## src/rtl/regfile_pkg.sv

```systemverilog
// Shared definitions for the regfile datapath: bank geometry, the one-hot
// write-enable type and its legality classifier.
package regfile_pkg;

   localparam int NUM_REGS = 4;
   localparam int ADDR_W   = 2;

   typedef logic [NUM_REGS-1:0] onehot_t;

   typedef enum logic [1:0] {
      WR_NONE  = 2'd0,
      WR_LEGAL = 2'd1,
      WR_MULTI = 2'd2
   } wr_class_e;

   typedef struct packed {
      logic exactly_one;
      logic multi_hot;
   } onehot_class_t;

   function automatic onehot_class_t onehot_legal(input onehot_t vec);
      onehot_class_t res;
      logic [2:0]    cnt;
      cnt = 3'd0;
      for (int i = 0; i < NUM_REGS; i++) begin
         cnt = cnt + {2'b00, vec[i]};
      end
      res.exactly_one = (cnt == 3'd1);
      res.multi_hot   = (cnt > 3'd1);
      return res;
   endfunction

endpackage

```

## src/rtl/regbank_onehot_guard.sv

```systemverilog
// Classifies the decoder's one-hot write enable and turns it into qualified
// per-register write strobes; illegal multi-hot enables write nothing.
module regbank_onehot_guard
   import regfile_pkg::*;
#(
   parameter int ZERO_REG0 = 1
) (
   input  logic [NUM_REGS-1:0] wr_onehot,
   output logic [NUM_REGS-1:0] wr_strobe,
   output wr_class_e           wr_class
);

   onehot_class_t cls_s;

   // Classify the enable vector into none / legal / multi-hot
   always_comb begin
      cls_s = onehot_legal(wr_onehot);
      case ({cls_s.exactly_one, cls_s.multi_hot})
         2'b00:   wr_class = WR_NONE;
         2'b10:   wr_class = WR_LEGAL;
         2'b01:   wr_class = WR_MULTI;
         default: wr_class = WR_MULTI;
      endcase
   end

   // Qualified strobes; register 0 is never strobed when it is the zero register
   always_comb begin
      wr_strobe = {NUM_REGS{1'b0}};
      for (int i = 0; i < NUM_REGS; i++) begin
         if (wr_class == WR_LEGAL && wr_onehot[i] && !(i == 0 && ZERO_REG0 != 0)) begin
            wr_strobe[i] = 1'b1;
         end else begin
            wr_strobe[i] = 1'b0;
         end
      end
   end

endmodule

```

## src/rtl/regbank4_onehot_wr.sv

```systemverilog
// Four-entry register bank with one-hot write enable, two registered read
// ports with same-edge write forwarding, sticky written[] and wr_error flags.
module regbank4_onehot_wr
   import regfile_pkg::*;
#(
   parameter int WIDTH     = 32,
   parameter int ZERO_REG0 = 1
) (
   input  logic                clock,
   input  logic                ctrl_reset_n,
   input  logic [NUM_REGS-1:0] wr_onehot,
   input  logic [WIDTH-1:0]    data_writeReg,
   input  logic [ADDR_W-1:0]   ctrl_readRegA,
   input  logic [ADDR_W-1:0]   ctrl_readRegB,
   input  logic                rd_req,
   input  logic                clr_written,
   output logic [WIDTH-1:0]    data_readRegA,
   output logic [WIDTH-1:0]    data_readRegB,
   output logic                rd_valid,
   output logic [NUM_REGS-1:0] written,
   output logic                wr_error
);

   logic [WIDTH-1:0]    regs_r     [NUM_REGS];
   logic [WIDTH-1:0]    reg_next_s [NUM_REGS];
   logic [NUM_REGS-1:0] wr_strobe_s;
   wr_class_e           wr_class_s;
   logic                multi_hot_s;
   logic [WIDTH-1:0]    rd_a_s;
   logic [WIDTH-1:0]    rd_b_s;
   logic [WIDTH-1:0]    rd_a_r;
   logic [WIDTH-1:0]    rd_b_r;
   logic                rd_valid_r;
   logic [NUM_REGS-1:0] written_r;
   logic                wr_error_r;

   regbank_onehot_guard #(
      .ZERO_REG0 (ZERO_REG0)
   ) u_guard (
      .wr_onehot (wr_onehot),
      .wr_strobe (wr_strobe_s),
      .wr_class  (wr_class_s)
   );

   assign multi_hot_s = (wr_class_s == WR_MULTI);

   // Post-write view of every register; this is what makes same-edge forwarding work
   always_comb begin
      for (int i = 0; i < NUM_REGS; i++) begin
         if (wr_strobe_s[i]) begin
            reg_next_s[i] = data_writeReg;
         end else begin
            reg_next_s[i] = regs_r[i];
         end
      end
   end

   // Read-port muxes over the post-write view, zero register forced to 0
   always_comb begin
      if (ZERO_REG0 != 0 && ctrl_readRegA == 2'd0) begin
         rd_a_s = {WIDTH{1'b0}};
      end else begin
         rd_a_s = reg_next_s[ctrl_readRegA];
      end
      if (ZERO_REG0 != 0 && ctrl_readRegB == 2'd0) begin
         rd_b_s = {WIDTH{1'b0}};
      end else begin
         rd_b_s = reg_next_s[ctrl_readRegB];
      end
   end

   // Register array, read outputs and sticky status, reset overriding everything
   always_ff @(posedge clock) begin
      if (!ctrl_reset_n) begin
         for (int i = 0; i < NUM_REGS; i++) begin
            regs_r[i] <= {WIDTH{1'b0}};
         end
         rd_a_r     <= {WIDTH{1'b0}};
         rd_b_r     <= {WIDTH{1'b0}};
         rd_valid_r <= 1'b0;
         written_r  <= {NUM_REGS{1'b0}};
         wr_error_r <= 1'b0;
      end else begin
         for (int i = 0; i < NUM_REGS; i++) begin
            regs_r[i] <= reg_next_s[i];
         end
         // A legal write's set bit wins over a same-edge clear
         if (clr_written) begin
            written_r <= wr_strobe_s;
         end else begin
            written_r <= written_r | wr_strobe_s;
         end
         wr_error_r <= wr_error_r | multi_hot_s;
         rd_valid_r <= rd_req;
         if (rd_req) begin
            rd_a_r <= rd_a_s;
            rd_b_r <= rd_b_s;
         end else begin
            rd_a_r <= rd_a_r;
            rd_b_r <= rd_b_r;
         end
      end
   end

   assign data_readRegA = rd_a_r;
   assign data_readRegB = rd_b_r;
   assign rd_valid      = rd_valid_r;
   assign written       = written_r;
   assign wr_error      = wr_error_r;

endmodule

```

## config.mk

```make
export PLATFORM = asap7
export DESIGN_NAME = regbank4_onehot_wr
export DESIGN_NICKNAME = d
export VERILOG_FILES = /design/src/rtl/regfile_pkg.sv /design/src/rtl/regbank_onehot_guard.sv /design/src/rtl/regbank4_onehot_wr.sv
export SDC_FILE = /design/constraint.sdc
export NUM_CORES = 1
export LEC_CHECK = 0
export ABC_AREA = 1
export BUFFER_PORTS_ARGS = -buffer_cell BUFx2_ASAP7_75t_R
export CAP_MARGIN = 10
export CORE_MARGIN = 0.5
export CORE_UTILIZATION = 42
export CORNER = WC
export CTS_BUF_LIST = BUFx16f_ASAP7_75t_R
export DETAILED_ROUTE_END_ITERATION = 16
export GPL_ROUTABILITY_DRIVEN = 0
export HOLD_SLACK_MARGIN = 5.0
export SLEW_MARGIN = 20
export SYNTH_ARGS = -nofsm -noshare
export SYNTH_HDL_FRONTEND = slang
export SYNTH_SLANG_ARGS = --single-unit
export TNS_END_PERCENT = 100
```

## constraint.sdc

```tcl
# times in ps, capacitances in fF
create_clock -name clock -period 1635 [get_ports clock]
set_input_delay 81.75 -clock clock [delete_from_list [all_inputs] [get_ports clock]]
set_output_delay 81.75 -clock clock [all_outputs]
set_load 2 [all_outputs]
```

* Word level (Yosys, flattened, before mapping)
Memories as Yosys holds them, arrays and structs flattened.
Cells that the tools add are included.
** Storage, ports and cells
- Bits in writable memories :: 128
- Flip-flop bits (word level) :: 70
- Output and inout port bits :: 70
- Memories :: 1
- Logic and storage cells :: 55
- Memory bits (read-only) :: 0
- Latch bits :: 0
- Input port bits :: 44
** Memories
- regs_r :: words 4, bits a word 32, read ports 4, clocked after memory_dff 0, write ports 4, RTL line regbank4_onehot_wr.sv:24 : logic [WIDTH-1:0] regs_r [NUM_REGS];
** Operators by class
- Magnitude comparators :: 3
- Reductions and logical operators :: 7
- Mux-type cells :: 22
- Equality and inequality tests :: 4
- Multipliers :: 0
- Bitwise operators :: 9
- Add/sub/neg operators :: 3
- Shift-type cells :: 0
- Divide/modulo/power cells :: 0
** Operators with widths (number)
- $mux 32 :: 13
- $bmux 32 s2 :: 2
- $add 3x1->3 :: 2
- $ge 3x3->1 const B :: 2
- $logic_not 2->1 :: 3
- $not 2->3 :: 2
- $mux 1 :: 5
- $or 1x1->1 :: 5
- $eq 2x2->1 const B :: 2
- $mux 4 :: 1
- $or 4x4->4 :: 1
- $pmux 2 s2 :: 1
- $eq 3x1->1 const B :: 1
- $gt 3x1->1 const B :: 1
- $logic_and 1x1->1 :: 3
- $add 1x1->2 :: 1
- $eq 2x1->1 const B :: 1
- $reduce_or 2->1 :: 1
- $not 1->1 :: 1

* Logic depth before layout (Yosys ltp)
Gate-level depths: netlist of run 1.
- Word-level depth :: 14
- Gate-level depth with buffers :: 12
- Depth with buffers taken out :: 10

* Cells and area by module
Synthesis of run 1 repeated with hierarchy kept, for this count alone.
** Unflattened totals
- Cells, all modules :: 1056
- Area total of the unflattened synthesis :: 142.957 µm²
** Modules (own cells, without submodules)
- regbank4_onehot_wr :: sequential area each 48.406 µm², instances 1, cells an instance 1040, area each 141.616 µm²
- regbank_onehot_guard :: sequential area each 0.000 µm², instances 1, cells an instance 16, area each 1.341 µm²

* Worst setup path after synthesis of run 1
Ideal clock, no wire load.
- Path kind :: input to register
- From :: input port wr_onehot[1]
- To :: register rd_b_r[2], in the netlist data_readRegB[2]
- Required time :: 1605.0 ps
- Slack :: 1003.9 ps
- Cell stages on the path :: 12
- Setup time :: 30.0 ps
- Path buffers :: 4
- Data arrival time :: 601.1 ps
- Path through :: INVx1 > BUFx2 > FAx1 > INVx2 > AND3x1 > BUFx3 > BUFx6f > BUFx3 > NOR2x1 > AOI211x1 > OAI21x1 > AOI21x1
** Between the ends
- Longest elaborated chain between the ends :: 14
- Elaborated cells between the ends (all ways) :: 22
- Those cells by class :: add/sub (3); order compare (1); eq/ne (3); mux (11); reduce/logical (4)
** RTL lines
- from (decl) :: RTL line regbank4_onehot_wr.sv:11 : input logic [NUM_REGS-1:0] wr_onehot,
- $add 1x1->2 :: RTL line regfile_pkg.sv:26 : cnt = cnt + {2'b00, vec[i]};
- $add 3x1->3 (2 in series) :: RTL line regfile_pkg.sv:26
- $gt 3x1->1 or $eq 3x1->1 (tied branches) :: RTL line regfile_pkg.sv:29, regfile_pkg.sv:28
- $eq 2x2->1 or $logic_not 2->1 (tied branches) :: RTL line regbank_onehot_guard.sv:18 : case ({cls_s.exactly_one, cls_s.multi_hot})
- $pmux 2 s2 :: RTL line regbank_onehot_guard.sv:18
- $eq 2x1->1
- $logic_and 1x1->1 :: RTL line regbank_onehot_guard.sv:30 : if (wr_class == WR_LEGAL && wr_onehot[i] && !(i == 0 && ZERO_REG0 != 0)) begin
- $mux 1 :: RTL line regbank_onehot_guard.sv:30
- $mux 32 :: RTL line regbank4_onehot_wr.sv:50 : if (wr_strobe_s[i]) begin
- $bmux 32 s2 * :: RTL line regbank4_onehot_wr.sv:68 : rd_b_s = reg_next_s[ctrl_readRegB];
- $mux 32 (not written as such) * (2 in series) :: RTL line regbank4_onehot_wr.sv:68
- $mux 32 * :: RTL line regbank4_onehot_wr.sv:65 : if (ZERO_REG0 != 0 && ctrl_readRegB == 2'd0) begin
- to (signal assigned) :: RTL line regbank4_onehot_wr.sv:79 : rd_b_r <= {WIDTH{1'b0}};
- to (signal assigned) :: RTL line regbank4_onehot_wr.sv:97 : rd_b_r <= rd_b_s;
- to (signal assigned) :: RTL line regbank4_onehot_wr.sv:100 : rd_b_r <= rd_b_r;
- to (decl) :: RTL line regbank4_onehot_wr.sv:32 : logic [WIDTH-1:0] rd_b_r;
Every way passes the cells marked *; elsewhere a longest branch is shown, timed or not. The select of a mux whose other input is x is not followed.
A chain may end at the register's enable or synchronous reset.

* Worst setup path after layout of run 1
- From :: input port wr_onehot[1]
- To :: register rd_a_r[13], in the netlist data_readRegA[13]
** Between the ends
- Longest elaborated chain between the ends :: 14
- Elaborated cells between the ends (all ways) :: 22
- Those cells by class :: add/sub (3); order compare (1); eq/ne (3); mux (11); reduce/logical (4)
** RTL lines
- $add 1x1->2 :: RTL line regfile_pkg.sv:26
- $add 3x1->3 (2 in series) :: RTL line regfile_pkg.sv:26
- $gt 3x1->1 or $eq 3x1->1 (tied branches) :: RTL line regfile_pkg.sv:29, regfile_pkg.sv:28
- $eq 2x2->1 or $logic_not 2->1 (tied branches) :: RTL line regbank_onehot_guard.sv:18
- $pmux 2 s2 :: RTL line regbank_onehot_guard.sv:18
- $eq 2x1->1
- $logic_and 1x1->1 :: RTL line regbank_onehot_guard.sv:30
- $mux 1 :: RTL line regbank_onehot_guard.sv:30
- $mux 32 :: RTL line regbank4_onehot_wr.sv:50
- $bmux 32 s2 * :: RTL line regbank4_onehot_wr.sv:63 : rd_a_s = reg_next_s[ctrl_readRegA];
- $mux 32 (not written as such) * (2 in series) :: RTL line regbank4_onehot_wr.sv:63
- $mux 32 * :: RTL line regbank4_onehot_wr.sv:60 : if (ZERO_REG0 != 0 && ctrl_readRegA == 2'd0) begin
- to (signal assigned) :: RTL line regbank4_onehot_wr.sv:78 : rd_a_r <= {WIDTH{1'b0}};
- to (signal assigned) :: RTL line regbank4_onehot_wr.sv:96 : rd_a_r <= rd_a_s;
- to (signal assigned) :: RTL line regbank4_onehot_wr.sv:99 : rd_a_r <= rd_a_r;
- to (decl) :: RTL line regbank4_onehot_wr.sv:31 : logic [WIDTH-1:0] rd_a_r;
Marked as above.

==> results.md, run 1 <==
| Parameter | Reported |
| --- | --- |
| Number of instances in the placed design | 1317 |
| CTS sink count | 165 |
| Total Routing Usage GR | 0.0986 |
| M4 Routed Length | 195 um |
| Comb power frac | 0.219 |
| Leading cell types in the layout, fill and taps excluded | AOI21x1_ASAP7_75t_R (205), DFFHQNx1_ASAP7_75t_R (165), NAND2x1_ASAP7_75t_R (131) |
| Total inserted antenna cells | 0 |
| Clock buffer count from CTS | 17 |
| HPWL Detailed | 1.83 mm |
| Layout area overhead | 11.6% |
| Leading cell types by total area after synthesis | DFFHQNx1_ASAP7_75t_R (34%), AOI21x1_ASAP7_75t_R (17%), NAND2x1_ASAP7_75t_R (8.2%) |
| Period minus WS final | 816 ps |
| Net switching fraction of the power | 0.293 |
| Worst Tran Pin Value | 253 ps |
| Power per Cell Area | 1760 nW/um^2 |
| Overall power of the completed layout | 0.276 mW |
| Data arrival time of the critical path | 870 ps |
| Flops & latches, synth | 165 |
| Global-route wire length before repair | 4.55 mm |
| LEAKAGE | 1780 nW |
| Non-filler instance count after layout | 1359 |
| Die Area | 371 um^2 |
| Number of different library cells in the post-synthesis netlist | 22 |
| Total of fill cells in the finished design | 1725 |
| CTS tree | done |
| Post-synthesis average cell area | 0.123 um^2 |
| Vias per cell | 6.94 |
| Number of instances resized during post-cts repair | 0 |
| Clock network latency to the later pin of the worst-skew pair | 84 ps |
| Final clock skew | 6.75 ps |
| Cell-by-cell listing of the critical path | BUFx2 > INVx3 > FAx1 > AOI21x1 > NAND2x2 > NOR2x2 > BUFx2 > NAND2x1 > NAND2x1 > AOI21x1 > AOI21x1 |
| Cell type with the highest aggregate area in the netlist | DFFHQNx1_ASAP7_75t_R |
| Average wire per standard cell | 2.11 um |
| Type of the worst min-delay path | input port to flip-flop |
| Maximum VDD drop | 1.19 mV |
| Number of endpoints failing setup at the final stage | 0 |
| Share of cells above drive strength 1 | 0.216 |
| Final total negative setup slack | 0 ps |
| CTS H-tree depth | 4 |
| RSZ-0062 raised after global routing | false |
| Final core utilization | 0.475 |
| Remaining DRCs | 0 |
| CTS Buffer Depth | 2 |
| Post-CTS setup buffer count | 0 |
| Fmax | 1230 MHz |
| Num ports | 114 |
| Clock share of power | 0.394 |
| Mapped Area | 140 um^2 |
| CTS root buf | BUFx16f_ASAP7_75t_R |
| Required @ worst endpoint | 1689 ps |
| Final cycle utilization of the critical path | 0.499 |
| WS Path Type | input port to flip-flop |
| Starting Density | 0.426 |
| Dominant delay contributor by cell family on the critical path | buffers and inverters |
| Standard cell with the maximum stage delay on the critical path | FAx1_ASAP7_75t_R |
| Number of iterations in the first detailed-routing pass | 4 |
| Switching power summed over all nets | 0.0809 mW |
| Post-layout nets | 1257 |
| Combined buffer and inverter count along the critical path | 3 |
| Top-area cell type share of the netlist area | 0.343 |
| Height of the chip | 19.3 um |
| Count of synthesis-stage warnings from yosys | 1 |
| Largest net degree at the start of global routing | 76 |
| Number of nets in the synthesized netlist | 1184 |
| Number of routed nets with antenna violations | 0 |
| Number of buffers inserted by port buffering | 112 |
| Count of endpoints failing hold in the final timing report | 0 |
| Number of cells produced by synthesis | 1139 |
| Vias in the first global route | 8659 |
| Kind of start point of the critical path | input port |
| Total global routing overflow | 0 |
| Result of the run | complete, no violations |
| Number of DRC violations after detailed-routing iteration 0 | 184 |
| Max-slew headroom at the worst pin | 0.208 |
| Count of standard-cell rows | 67 |
| Clock input transition at the sequential cells of the worst setup and hold paths | 17 ps |
| Critical path fanouts, max | 34 |
| Number of hold buffers added after CTS | 0 |
| Total vias in the final route | 9430 |
| Routed Wire Length | 2.87 mm |
| Core Box Area | 329 um^2 |
| Maxcap violations | 0 |
| Die Wd | 19.3 um |
| Crit path capture type | flip-flop |
| Flop pwr share | 0.387 |
| Pins over their slew limit | 0 |
| Largest incremental delay on the critical path | 162 ps |
| Power Internal | 0.193 mW |
| Detailed-routed wire length on M3 | 1.32 mm |
| Share of the yosys chip area belonging to registers | 0.343 |
| Routed length on M2 | 1.31 mm |
| Most common cell after layout, fill and taps aside | AOI21x1_ASAP7_75t_R |
| Crit-path most repeated cell | AOI21x1_ASAP7_75t_R |
[layer usage]
metal | track usage | vias to the layer above | part of all wire
M1 | - | 3786 | -
M2 | 0.250 | 5165 | 0.45
M3 | 0.190 | 403 | 0.46
M4 | 0.0205 | 76 | 0.068
M5 | 0.0203 | 0 | 0.018
M6 | 0 | 0 | 0
M7 | 0 | - | 0
[registers in the layout, summed over array words and instances, names as in the netlist]
register and flops:
regs_r 96, data_readRegA 32, data_readRegB 32, written 3
rd_valid 1, wr_error 1
[kinds of logic (layout without fill, tap and decap cells)]
| logic type | Yosys count | count (layout) | share of synthesized area |
|---|---|---|---|
| other | 1 | 1 | 0.000312 |
| flip-flops | 165 | 165 | 0.343 |
| AO/OA/AOI/OAI | 379 | 379 | 0.307 |
| buffers and inverters | 219 | 305 | 0.0929 |
| AND/OR/NAND/NOR | 374 | 374 | 0.255 |
| adder cells (fa/ha/maj) | 1 | 1 | 0.00146 |
[power groups by stage]
stage | Clock (mW) | Sequential (mW) | Combinational (mW)
floorplan | 0 | 0.109 | 0.0499
global placement | 0 | 0.109 | 0.0590
finish | 0.109 | 0.107 | 0.0603
global route | 0.113 | 0.107 | 0.0639
CTS | 0.110 | 0.107 | 0.0593
detailed placement | 0 | 0.109 | 0.0591
[cell usage after synthesis (all sizes together)]
library cell,number
OA21,3
AOI211,11
OAI21,96
NOR3,21
NAND3,12
NOR2,113
AND2,75
DFFHQN,165
INV,135
AND3,12
NAND2,141
FA,1
TIELO,1
AO21,64
AOI21,205
BUF,84
[through the flow]
stage | setup slack, ps | area, um^2 | hold WS (ps)
6_report | 819 | 156 | 39.0
5_1_grt | 771 | 156 | 35.9
4_1_cts | 823 | 154 | 35.7
3_5_place_dp | 737 | 147 | 80.1
3_3_place_gp | 744 | 147 | 79.4
2_1_floorplan | 1004 | 140 | 77.0
[worst paths after layout]
path                       startpoint                             end  slack (ps)  cells past startpoint
max reg2reg  regs_r[2][14]$_SDFF_PN0_  data_readRegA[14]$_SDFFE_PN0P_        1402                      5
min                            rd_req             rd_valid$_SDFF_PN0_          39                      2
max                      wr_onehot[1]  data_readRegA[13]$_SDFFE_PN0P_         819                     11
min reg2reg       wr_error$_SDFF_PN0_             wr_error$_SDFF_PN0_          80                      1
[final cells by class]
type | count | area (um^2) | area share
Clock inverter | 12 | 1.05 | 0.00671
Timing Repair Buffer | 138 | 11.8 | 0.0755
Clock buffer | 20 | 6.42 | 0.0410
Inverter | 135 | 6.12 | 0.0392
Tie cell | 1 | 0.0437 | 0.000280
Tap cell | 134 | 3.91 | 0.0250
Sequential cell | 165 | 48.1 | 0.308
Multi-Input combinational cell | 754 | 78.9 | 0.505
[worst reg2reg max path: cells and delay by family, from the launching register on]
kind	cells	stage delay, ps
AND/OR/NAND/NOR	3	84
flip-flops	1	78
AO/OA/AOI/OAI	2	47
Power figures use the tool's default switching activity.
==> inputs of run 2 (changes only) <==
--- a/config.mk
+++ b/config.mk
@@ -5,7 +5,7 @@
 export SDC_FILE = /design/constraint.sdc
 export NUM_CORES = 1
 export LEC_CHECK = 0
-export ABC_AREA = 1
+export ABC_AREA = 0
 export BUFFER_PORTS_ARGS = -buffer_cell BUFx2_ASAP7_75t_R
 export CAP_MARGIN = 10
 export CORE_MARGIN = 0.5
==> constraint.sdc (replaced) <==
# times in ps, capacitances in fF
create_clock -name clock -period 840 [get_ports clock]
set_input_delay 42 -clock clock [delete_from_list [all_inputs] [get_ports clock]]
set_output_delay 42 -clock clock [all_outputs]
set_load 2 [all_outputs]
==> results.md, run 2 <==
| Parameter | Reported | Delta |
| --- | --- | --- |
| Most repeated cell in the gate-level netlist after synthesis | INVx1_ASAP7_75t_R |  |
| LEAKAGE | 1820 nW | +2.1% |
| Core Box Area | 309 um^2 | -6.2% |
| Total inserted antenna cells | 0 | unchanged |
| Mapped Area | 131 um^2 | -6.5% |
| Routed Wire Length | 3.21 mm | +12% |
| Final clock skew | 6.07 ps | -0.681 ps |
| Flops & latches, synth | 165 | unchanged |
| Average wire per standard cell | 2.60 um | +23% |
| Maxcap violations | 0 | unchanged |
| Number of routed nets with antenna violations | 0 | unchanged |
| Number of different library cells in the post-synthesis netlist | 23 | +4.5% |
| Critical path fanouts, max | 40 | +18% |
| Count of endpoints failing hold in the final timing report | 0 | unchanged |
| Dominant delay contributor by cell family on the critical path | buffers and inverters |  |
| Maximum VDD drop | 2.00 mV | +68% |
| Num ports | 114 | unchanged |
| Total global routing overflow | 0 | unchanged |
| Number of endpoints failing setup at the final stage | 0 | unchanged |
| Standard cell with the maximum stage delay on the critical path | FAx1_ASAP7_75t_R |  |
| Top cells by instance count after synthesis | INVx1_ASAP7_75t_R (174), DFFHQNx1_ASAP7_75t_R (165), BUFx2_ASAP7_75t_R (128), AND4x1_ASAP7_75t_R (96), AND3x1_ASAP7_75t_R (68) |  |
| Most flop-heavy register | regs_r |  |
| Number of instances resized during post-cts repair | 0 | unchanged |
| Top-area cell type share of the netlist area | 0.367 | +0.0240 |
| Total vias in the final route | 10115 | +7.3% |
| R2R Setup Slk | 597 ps | -805 ps |
| Count of synthesis-stage warnings from yosys | 1 | unchanged |
| Cell type with the highest aggregate area in the netlist | DFFHQNx1_ASAP7_75t_R |  |
| Type of the worst min-delay path | input port to flip-flop |  |
| Share of the yosys chip area belonging to registers | 0.367 | +0.0240 |
| Share of the synthesized area in compound gates (AO/OA/AOI/OAI) | 0.256 | -0.0508 |
| Layout area overhead | 6.39% |  |
| CTS root buf | BUFx16f_ASAP7_75t_R |  |
| Leading cell types by total area after synthesis | DFFHQNx1_ASAP7_75t_R (37%), AND4x1_ASAP7_75t_R (7.5%), AO221x1_ASAP7_75t_R (7.1%) |  |
| Number of flip-flops in the largest register | 96 | unchanged |
| Crit path capture type | flip-flop |  |
| Global-route wire length before repair | 4.82 mm | +6.0% |
| Number of nets in the synthesized netlist | 1131 | -4.5% |
| Die Wd | 18.7 um | -3.1% |
| CTS tree | done |  |
| CTS H-tree depth | 4 | unchanged |
| Clock input transition at the sequential cells of the worst setup and hold paths | 16 ps | -2 ps |
| CTS Buffer Depth | 2 | unchanged |
| Max-slew headroom at the worst pin | 0.188 | -0.0203 |
| Final design area excluding fillers | 139 um^2 | -11% |
| Vias per cell | 8.20 | +18% |
| Clock network latency to the later pin of the worst-skew pair | 83 ps | -2 ps |
| Leading cell types in the layout, fill and taps excluded | INVx1_ASAP7_75t_R (174), DFFHQNx1_ASAP7_75t_R (165), BUFx2_ASAP7_75t_R (121) |  |
| Result of the run | complete, no violations |  |
| Pins over their slew limit | 0 | unchanged |
| Period minus WS final | 641 ps |  |
| Non-filler instance count after layout | 1233 | -9.3% |
| Cell-by-cell listing of the critical path | BUFx2 > INVx1 > FAx1 > XOR2x2 > NAND3x2 > BUFx3 > AND4x1 > AO221x1 > AO21x2 |  |
| Largest incremental delay on the critical path | 127 ps | -35 ps |
| Required @ worst endpoint | 895 ps | -794 ps |
| Final core utilization | 0.451 | -0.0241 |
| CTS sink count | 165 | unchanged |
| Number of instances in the placed design | 1201 | -8.8% |
| Count of standard-cell rows | 65 | -3.0% |
| Final cycle utilization of the critical path | 0.763 |  |
| Vias in the first global route | 8717 | +0.67% |
| Total Routing Usage GR | 0.112 | +0.0134 |
| Clock buffer count from CTS | 17 | unchanged |
| WS Path Type | input port to flip-flop |  |
| Starting Density | 0.424 | -0.00170 |
| Power per Cell Area | 3500 nW/um^2 | +98% |
| Kind of start point of the critical path | input port |  |
| Number of cells produced by synthesis | 1086 | -4.7% |
| Share of synthesized cell area in full adder, half adder and majority cells | 0.00156 | +0.000102 |
| Number of hold buffers added after CTS | 0 | unchanged |
| Data arrival time of the critical path | 696 ps | -174 ps |
| Height of the chip | 18.7 um | -3.1% |
| Number of DRC violations after detailed-routing iteration 0 | 331 | +80% |
| Post-synthesis average cell area | 0.121 um^2 | -2.0% |
| Number of buffers inserted by port buffering | 112 | unchanged |
| Share of synthesized registers carrying an async set or reset | 0 | unchanged |
| Largest net degree at the start of global routing | 96 | +26% |
| Post-CTS setup buffer count | 0 | unchanged |
| Top FF cell, synth | DFFHQNx1_ASAP7_75t_R |  |
| Largest family of logic cells by synthesized area | compound AO/OA/AOI/OAI gates |  |
| Standard cell area after detailed placement | 132 um^2 | -9.7% |
| Remaining DRCs | 0 | unchanged |
| Simple-gate portion of the synthesized area | 0.218 | -0.0368 |
| Synthesized-area fraction occupied by xor and xnor cells | 0.00122 | +0.00122 |
| Most common cell after layout, fill and taps aside | INVx1_ASAP7_75t_R |  |
| Fmax | 1560 MHz |  |
| Combined buffer and inverter count along the critical path | 3 | unchanged |
| Post-layout nets | 1139 | -9.4% |
| Overall power of the completed layout | 0.487 mW | +77% |
| Die Area | 348 um^2 | -6.2% |
| Final total negative setup slack | 0 ps | unchanged |
| RSZ-0062 raised after global routing | false |  |
| Worst Tran Pin Value | 260 ps | +6.49 ps |
| Share of cells above drive strength 1 | 0.330 | +0.114 |
| HPWL Detailed | 1.90 mm | +3.5% |
| Number of iterations in the first detailed-routing pass | 4 | unchanged |
## run 2: cells by family (layout without fill, tap and decap cells)
family / Yosys count / in the layout
buffers and inverters: 325 / 342
adders and majority gates: 1 / 1
xor gates and xnor gates: 1 / 1
other: 1 / 1
and+or+nand+nor: 301 / 301
DFF: 165 / 165
AOI/OAI and AO/OA: 292 / 292
## run 2: through the flow
step           setup WS (ps)  hold slack, ps
3_3_place_gp             139            94.5
6_report                 199            9.34
5_1_grt                  176            7.06
2_1_floorplan            190            63.2
3_5_place_dp             128            94.8
4_1_cts                  213            6.19
## run 2: layout make-up
class | instances | area, um^2
tap | 130 | 3.79
multi-input combinational | 595 | 62.5
tie | 1 | 0.0437
inverter | 175 | 7.70
clock inverter | 11 | 0.642
timing repair buffer | 139 | 11.1
clock buffer | 17 | 5.45
fill | 1652 | 170
sequential | 165 | 48.1
## run 2: report_power, final
group / switching, mW / internal [mW] / leakage (nW) / total, mW
sequential: 0.00434 / 0.204 / 431 / 0.208
clock: 0.0734 / 0.111 / 128 / 0.184
combinational: 0.0532 / 0.0402 / 1260 / 0.0947
total: 0.131 / 0.354 / 1820 / 0.487
## run 2: layer usage
| metal | track usage | share of wire | up-vias | routed length, um |
|---|---|---|---|---|
| M3 | 0.226 | 0.49 | 684 | 1570 |
| M7 | 0 | 0 | - | 0 |
| M6 | 0 | 0 | 0 | 0 |
| M4 | 0.0252 | 0.10 | 87 | 331 |
| M2 | 0.269 | 0.39 | 5487 | 1240 |
| M1 | - | - | 3857 | - |
| M5 | 0.0242 | 0.022 | 0 | 70 |
## run 2: final timing paths
check / startpoint / endpoint / depth (start not counted)
setup / recovery: wr_onehot[3] / data_readRegA[28]$_SDFFE_PN0P_ / 9
hold reg to reg: written[1]$_SDFF_PN0_ / written[1]$_SDFF_PN0_ / 2
setup reg to reg: regs_r[3][0]$_SDFF_PN0_ / data_readRegA[0]$_SDFFE_PN0P_ / 4
hold / removal: clr_written / written[1]$_SDFF_PN0_ / 3
## run 2: tightest hold or removal path, stage by stage
cell and delay [ps]:
BUFx2_ASAP7_75t_R 24, OA21x2_ASAP7_75t_R 31, NOR2x1_ASAP7_75t_R 12
==> inputs of run 3 (changes only) <==
==> constraint.sdc (replaced) <==
# times in ps, capacitances in fF
create_clock -name clock -period 660 [get_ports clock]
set_input_delay 33 -clock clock [delete_from_list [all_inputs] [get_ports clock]]
set_output_delay 33 -clock clock [all_outputs]
set_load 2 [all_outputs]
==> results.md, run 3 (synthesis results as in run 2) <==
| Parameter | Reported | Delta |
| --- | --- | --- |
| Result of the run | complete, no violations |  |
| Clock input transition at the sequential cells of the worst setup and hold paths | 19 ps | +3 ps |
| Non-filler instance count after layout | 1242 | +0.73% |
| Post-layout nets | 1145 | +0.53% |
| Hold Path Stages | 2 | -1 |
| Standard cell area after detailed placement | 133 um^2 | +0.41% |
| CTS root buf | BUFx16f_ASAP7_75t_R |  |
| Total inserted antenna cells | 0 | unchanged |
| Kind of start point of the critical path | input port |  |
| CTS Buffer Depth | 2 | unchanged |
| CTS H-tree depth | 4 | unchanged |
| Clock buffer count from CTS | 17 | unchanged |
| Layout area overhead | 7.82% |  |
| Average wire per standard cell | 2.52 um | -3.0% |
| Num ports | 114 | unchanged |
| Final cycle utilization of the critical path | 0.771 |  |
| Maxcap violations | 0 | unchanged |
| Largest net degree at the start of global routing | 105 | +9.4% |
| Die Area | 348 um^2 | unchanged |
| Leading cell types in the layout, fill and taps excluded | INVx1_ASAP7_75t_R (172), DFFHQNx1_ASAP7_75t_R (165), BUFx2_ASAP7_75t_R (129) |  |
| Final design area excluding fillers | 141 um^2 | +1.3% |
| WS Path Type | input port to flip-flop |  |
| Number of iterations in the first detailed-routing pass | 4 | unchanged |
| Final core utilization | 0.457 | +0.00604 |
| Total of fill cells in the finished design | 1603 | -3.0% |
| Power per Cell Area | 4680 nW/um^2 | +34% |
| Starting Density | 0.424 | unchanged |
| Worst Hold Slack | 9.29 ps | -0.0514 ps |
| Clock network latency to the later pin of the worst-skew pair | 84 ps | +2 ps |
| Die Wd | 18.7 um | unchanged |
| Count of standard-cell rows | 65 | unchanged |
| Number of endpoints failing setup at the final stage | 0 | unchanged |
| Crit Reg-Reg Endpoint | data_readRegA[12]$_SDFFE_PN0P_ |  |
| Total Routing Usage GR | 0.109 | -0.00250 |
| Number of buffers inserted by port buffering | 112 | unchanged |
| R2R Setup Slk | 411 ps | -186 ps |
| Total vias in the final route | 10190 | +0.74% |
| Most common cell after layout, fill and taps aside | INVx1_ASAP7_75t_R |  |
| Worst Tran Pin Value | 255 ps | -4.49 ps |
| Height of the chip | 18.7 um | unchanged |
| Most flop-heavy register | regs_r |  |
| Number of instances resized during post-cts repair | 0 | unchanged |
| HPWL Detailed | 1.87 mm | -1.5% |
| Final total negative setup slack | 0 ps | unchanged |
| Total global routing overflow | 0 | unchanged |
| Required @ worst endpoint | 727 ps | -168 ps |
| RSZ-0062 raised after global routing | false |  |
| Number of instances in the placed design | 1208 | +0.58% |
| CTS sink count | 165 | unchanged |
| Share of cells above drive strength 1 | 0.337 | +0.00722 |
| Number of routed nets with antenna violations | 0 | unchanged |
| Post-CTS setup buffer count | 0 | unchanged |
| Type of the worst min-delay path | input port to flip-flop |  |
| Vias per cell | 8.20 | about the same |
| Vias in the first global route | 8693 | -0.28% |
| LEAKAGE | 1850 nW | +1.6% |
| R2r startpoint | regs_r[3][12]$_SDFF_PN0_ |  |
| CTS tree | done |  |
| Critical path fanouts, max | 41 | +2.5% |
| Remaining DRCs | 0 | unchanged |
| Count of endpoints failing hold in the final timing report | 0 | unchanged |
| Fmax | 1960 MHz |  |
| Max-slew headroom at the worst pin | 0.202 | +0.0140 |
| Pins over their slew limit | 0 | unchanged |
| Start point of the worst min-delay path | data_writeReg[11] |  |
| Period minus WS final | 509 ps |  |
| Core Box Area | 309 um^2 | unchanged |
| Data arrival time of the critical path | 576 ps | -120 ps |
| Number of flip-flops in the largest register | 96 | unchanged |
| Endpoint with the worst hold slack | regs_r[3][11]$_SDFF_PN0_ |  |
| Global-route wire length before repair | 4.75 mm | -1.6% |
| Routed Wire Length | 3.14 mm | -2.3% |
| Final clock skew | 6.89 ps | +0.816 ps |
| Area used by multi-input combinational logic | 62.5 um^2 | unchanged |
| Number of cells on the worst reg-to-reg path | 4 | unchanged |
| Area of all sequential standard cells | 48.1 um^2 | unchanged |
| Crit path capture type | flip-flop |  |
| Number of DRC violations after detailed-routing iteration 0 | 486 | +47% |
| Maximum VDD drop | 2.44 mV | +22% |
run 3: timing repair:
item,in CTS,in global routing
endpoints found under the hold margin,3,0
hold buffers,1,0
endpoints found under the setup margin,0,0
run 3: layout make-up:
cell class,instances,share of cell area
clock buffer,20,0.0454
clock inverter,11,0.0101
inverter,175,0.0545
multi-input combinational,595,0.442
sequential,165,0.341
tap,130,0.0269
tie,1,0.000310
timing repair buffer,145,0.0795
run 3: how the worst max path moves through the flow:
| stage | endpoint | startpoint | cells after the start |
|---|---|---|---|
| 2_1_floorplan | data_readRegA[31]$_SDFFE_PN0P_ | wr_onehot[1] | 11 |
| 3_3_place_gp | data_readRegA[9]$_SDFFE_PN0P_ | wr_onehot[3] | 9 |
| 3_5_place_dp | data_readRegA[4]$_SDFFE_PN0P_ | wr_onehot[1] | 9 |
| 4_1_cts | data_readRegA[4]$_SDFFE_PN0P_ | wr_onehot[3] | 9 |
| 5_1_grt | data_readRegA[28]$_SDFFE_PN0P_ | wr_onehot[3] | 9 |
| 6_report | regs_r[3][2]$_SDFF_PN0_ | wr_onehot[3] | 9 |
run 3: where the power goes:
group | switching, mW | total (mW) | internal [mW]
sequential | 0.00552 | 0.265 | 0.259
combinational | 0.0671 | 0.120 | 0.0511
clock | 0.107 | 0.276 | 0.169
run 3: worst max-delay path, stage by stage:
cell and delay, ps:
BUFx2_ASAP7_75t_R 34, INVx1_ASAP7_75t_R 23, FAx1_ASAP7_75t_R 113, XOR2x2_ASAP7_75t_R 79
NAND3x2_ASAP7_75t_R 75, BUFx6f_ASAP7_75t_R 75, BUFx2_ASAP7_75t_R 62, NAND2x1_ASAP7_75t_R 16
OA211x2_ASAP7_75t_R 54
run 3: per-stage QoR:
step           total power, mW  setup WS [ps]
2_1_floorplan            0.377           18.6
3_3_place_gp             0.389           83.9
3_5_place_dp             0.389           72.5
4_1_cts                  0.661            162
5_1_grt                  0.676            133
6_report                 0.660            151
run 3: per-layer routing:
| metal | track usage | wire length (um) | up-vias |
|---|---|---|---|
| M7 | 0 | 0 | - |
| M6 | 0 | 0 | 0 |
| M5 | 0.0233 | 74 | 0 |
| M4 | 0.0246 | 297 | 86 |
| M3 | 0.218 | 1490 | 643 |
| M2 | 0.267 | 1270 | 5589 |
| M1 | - | - | 3872 |
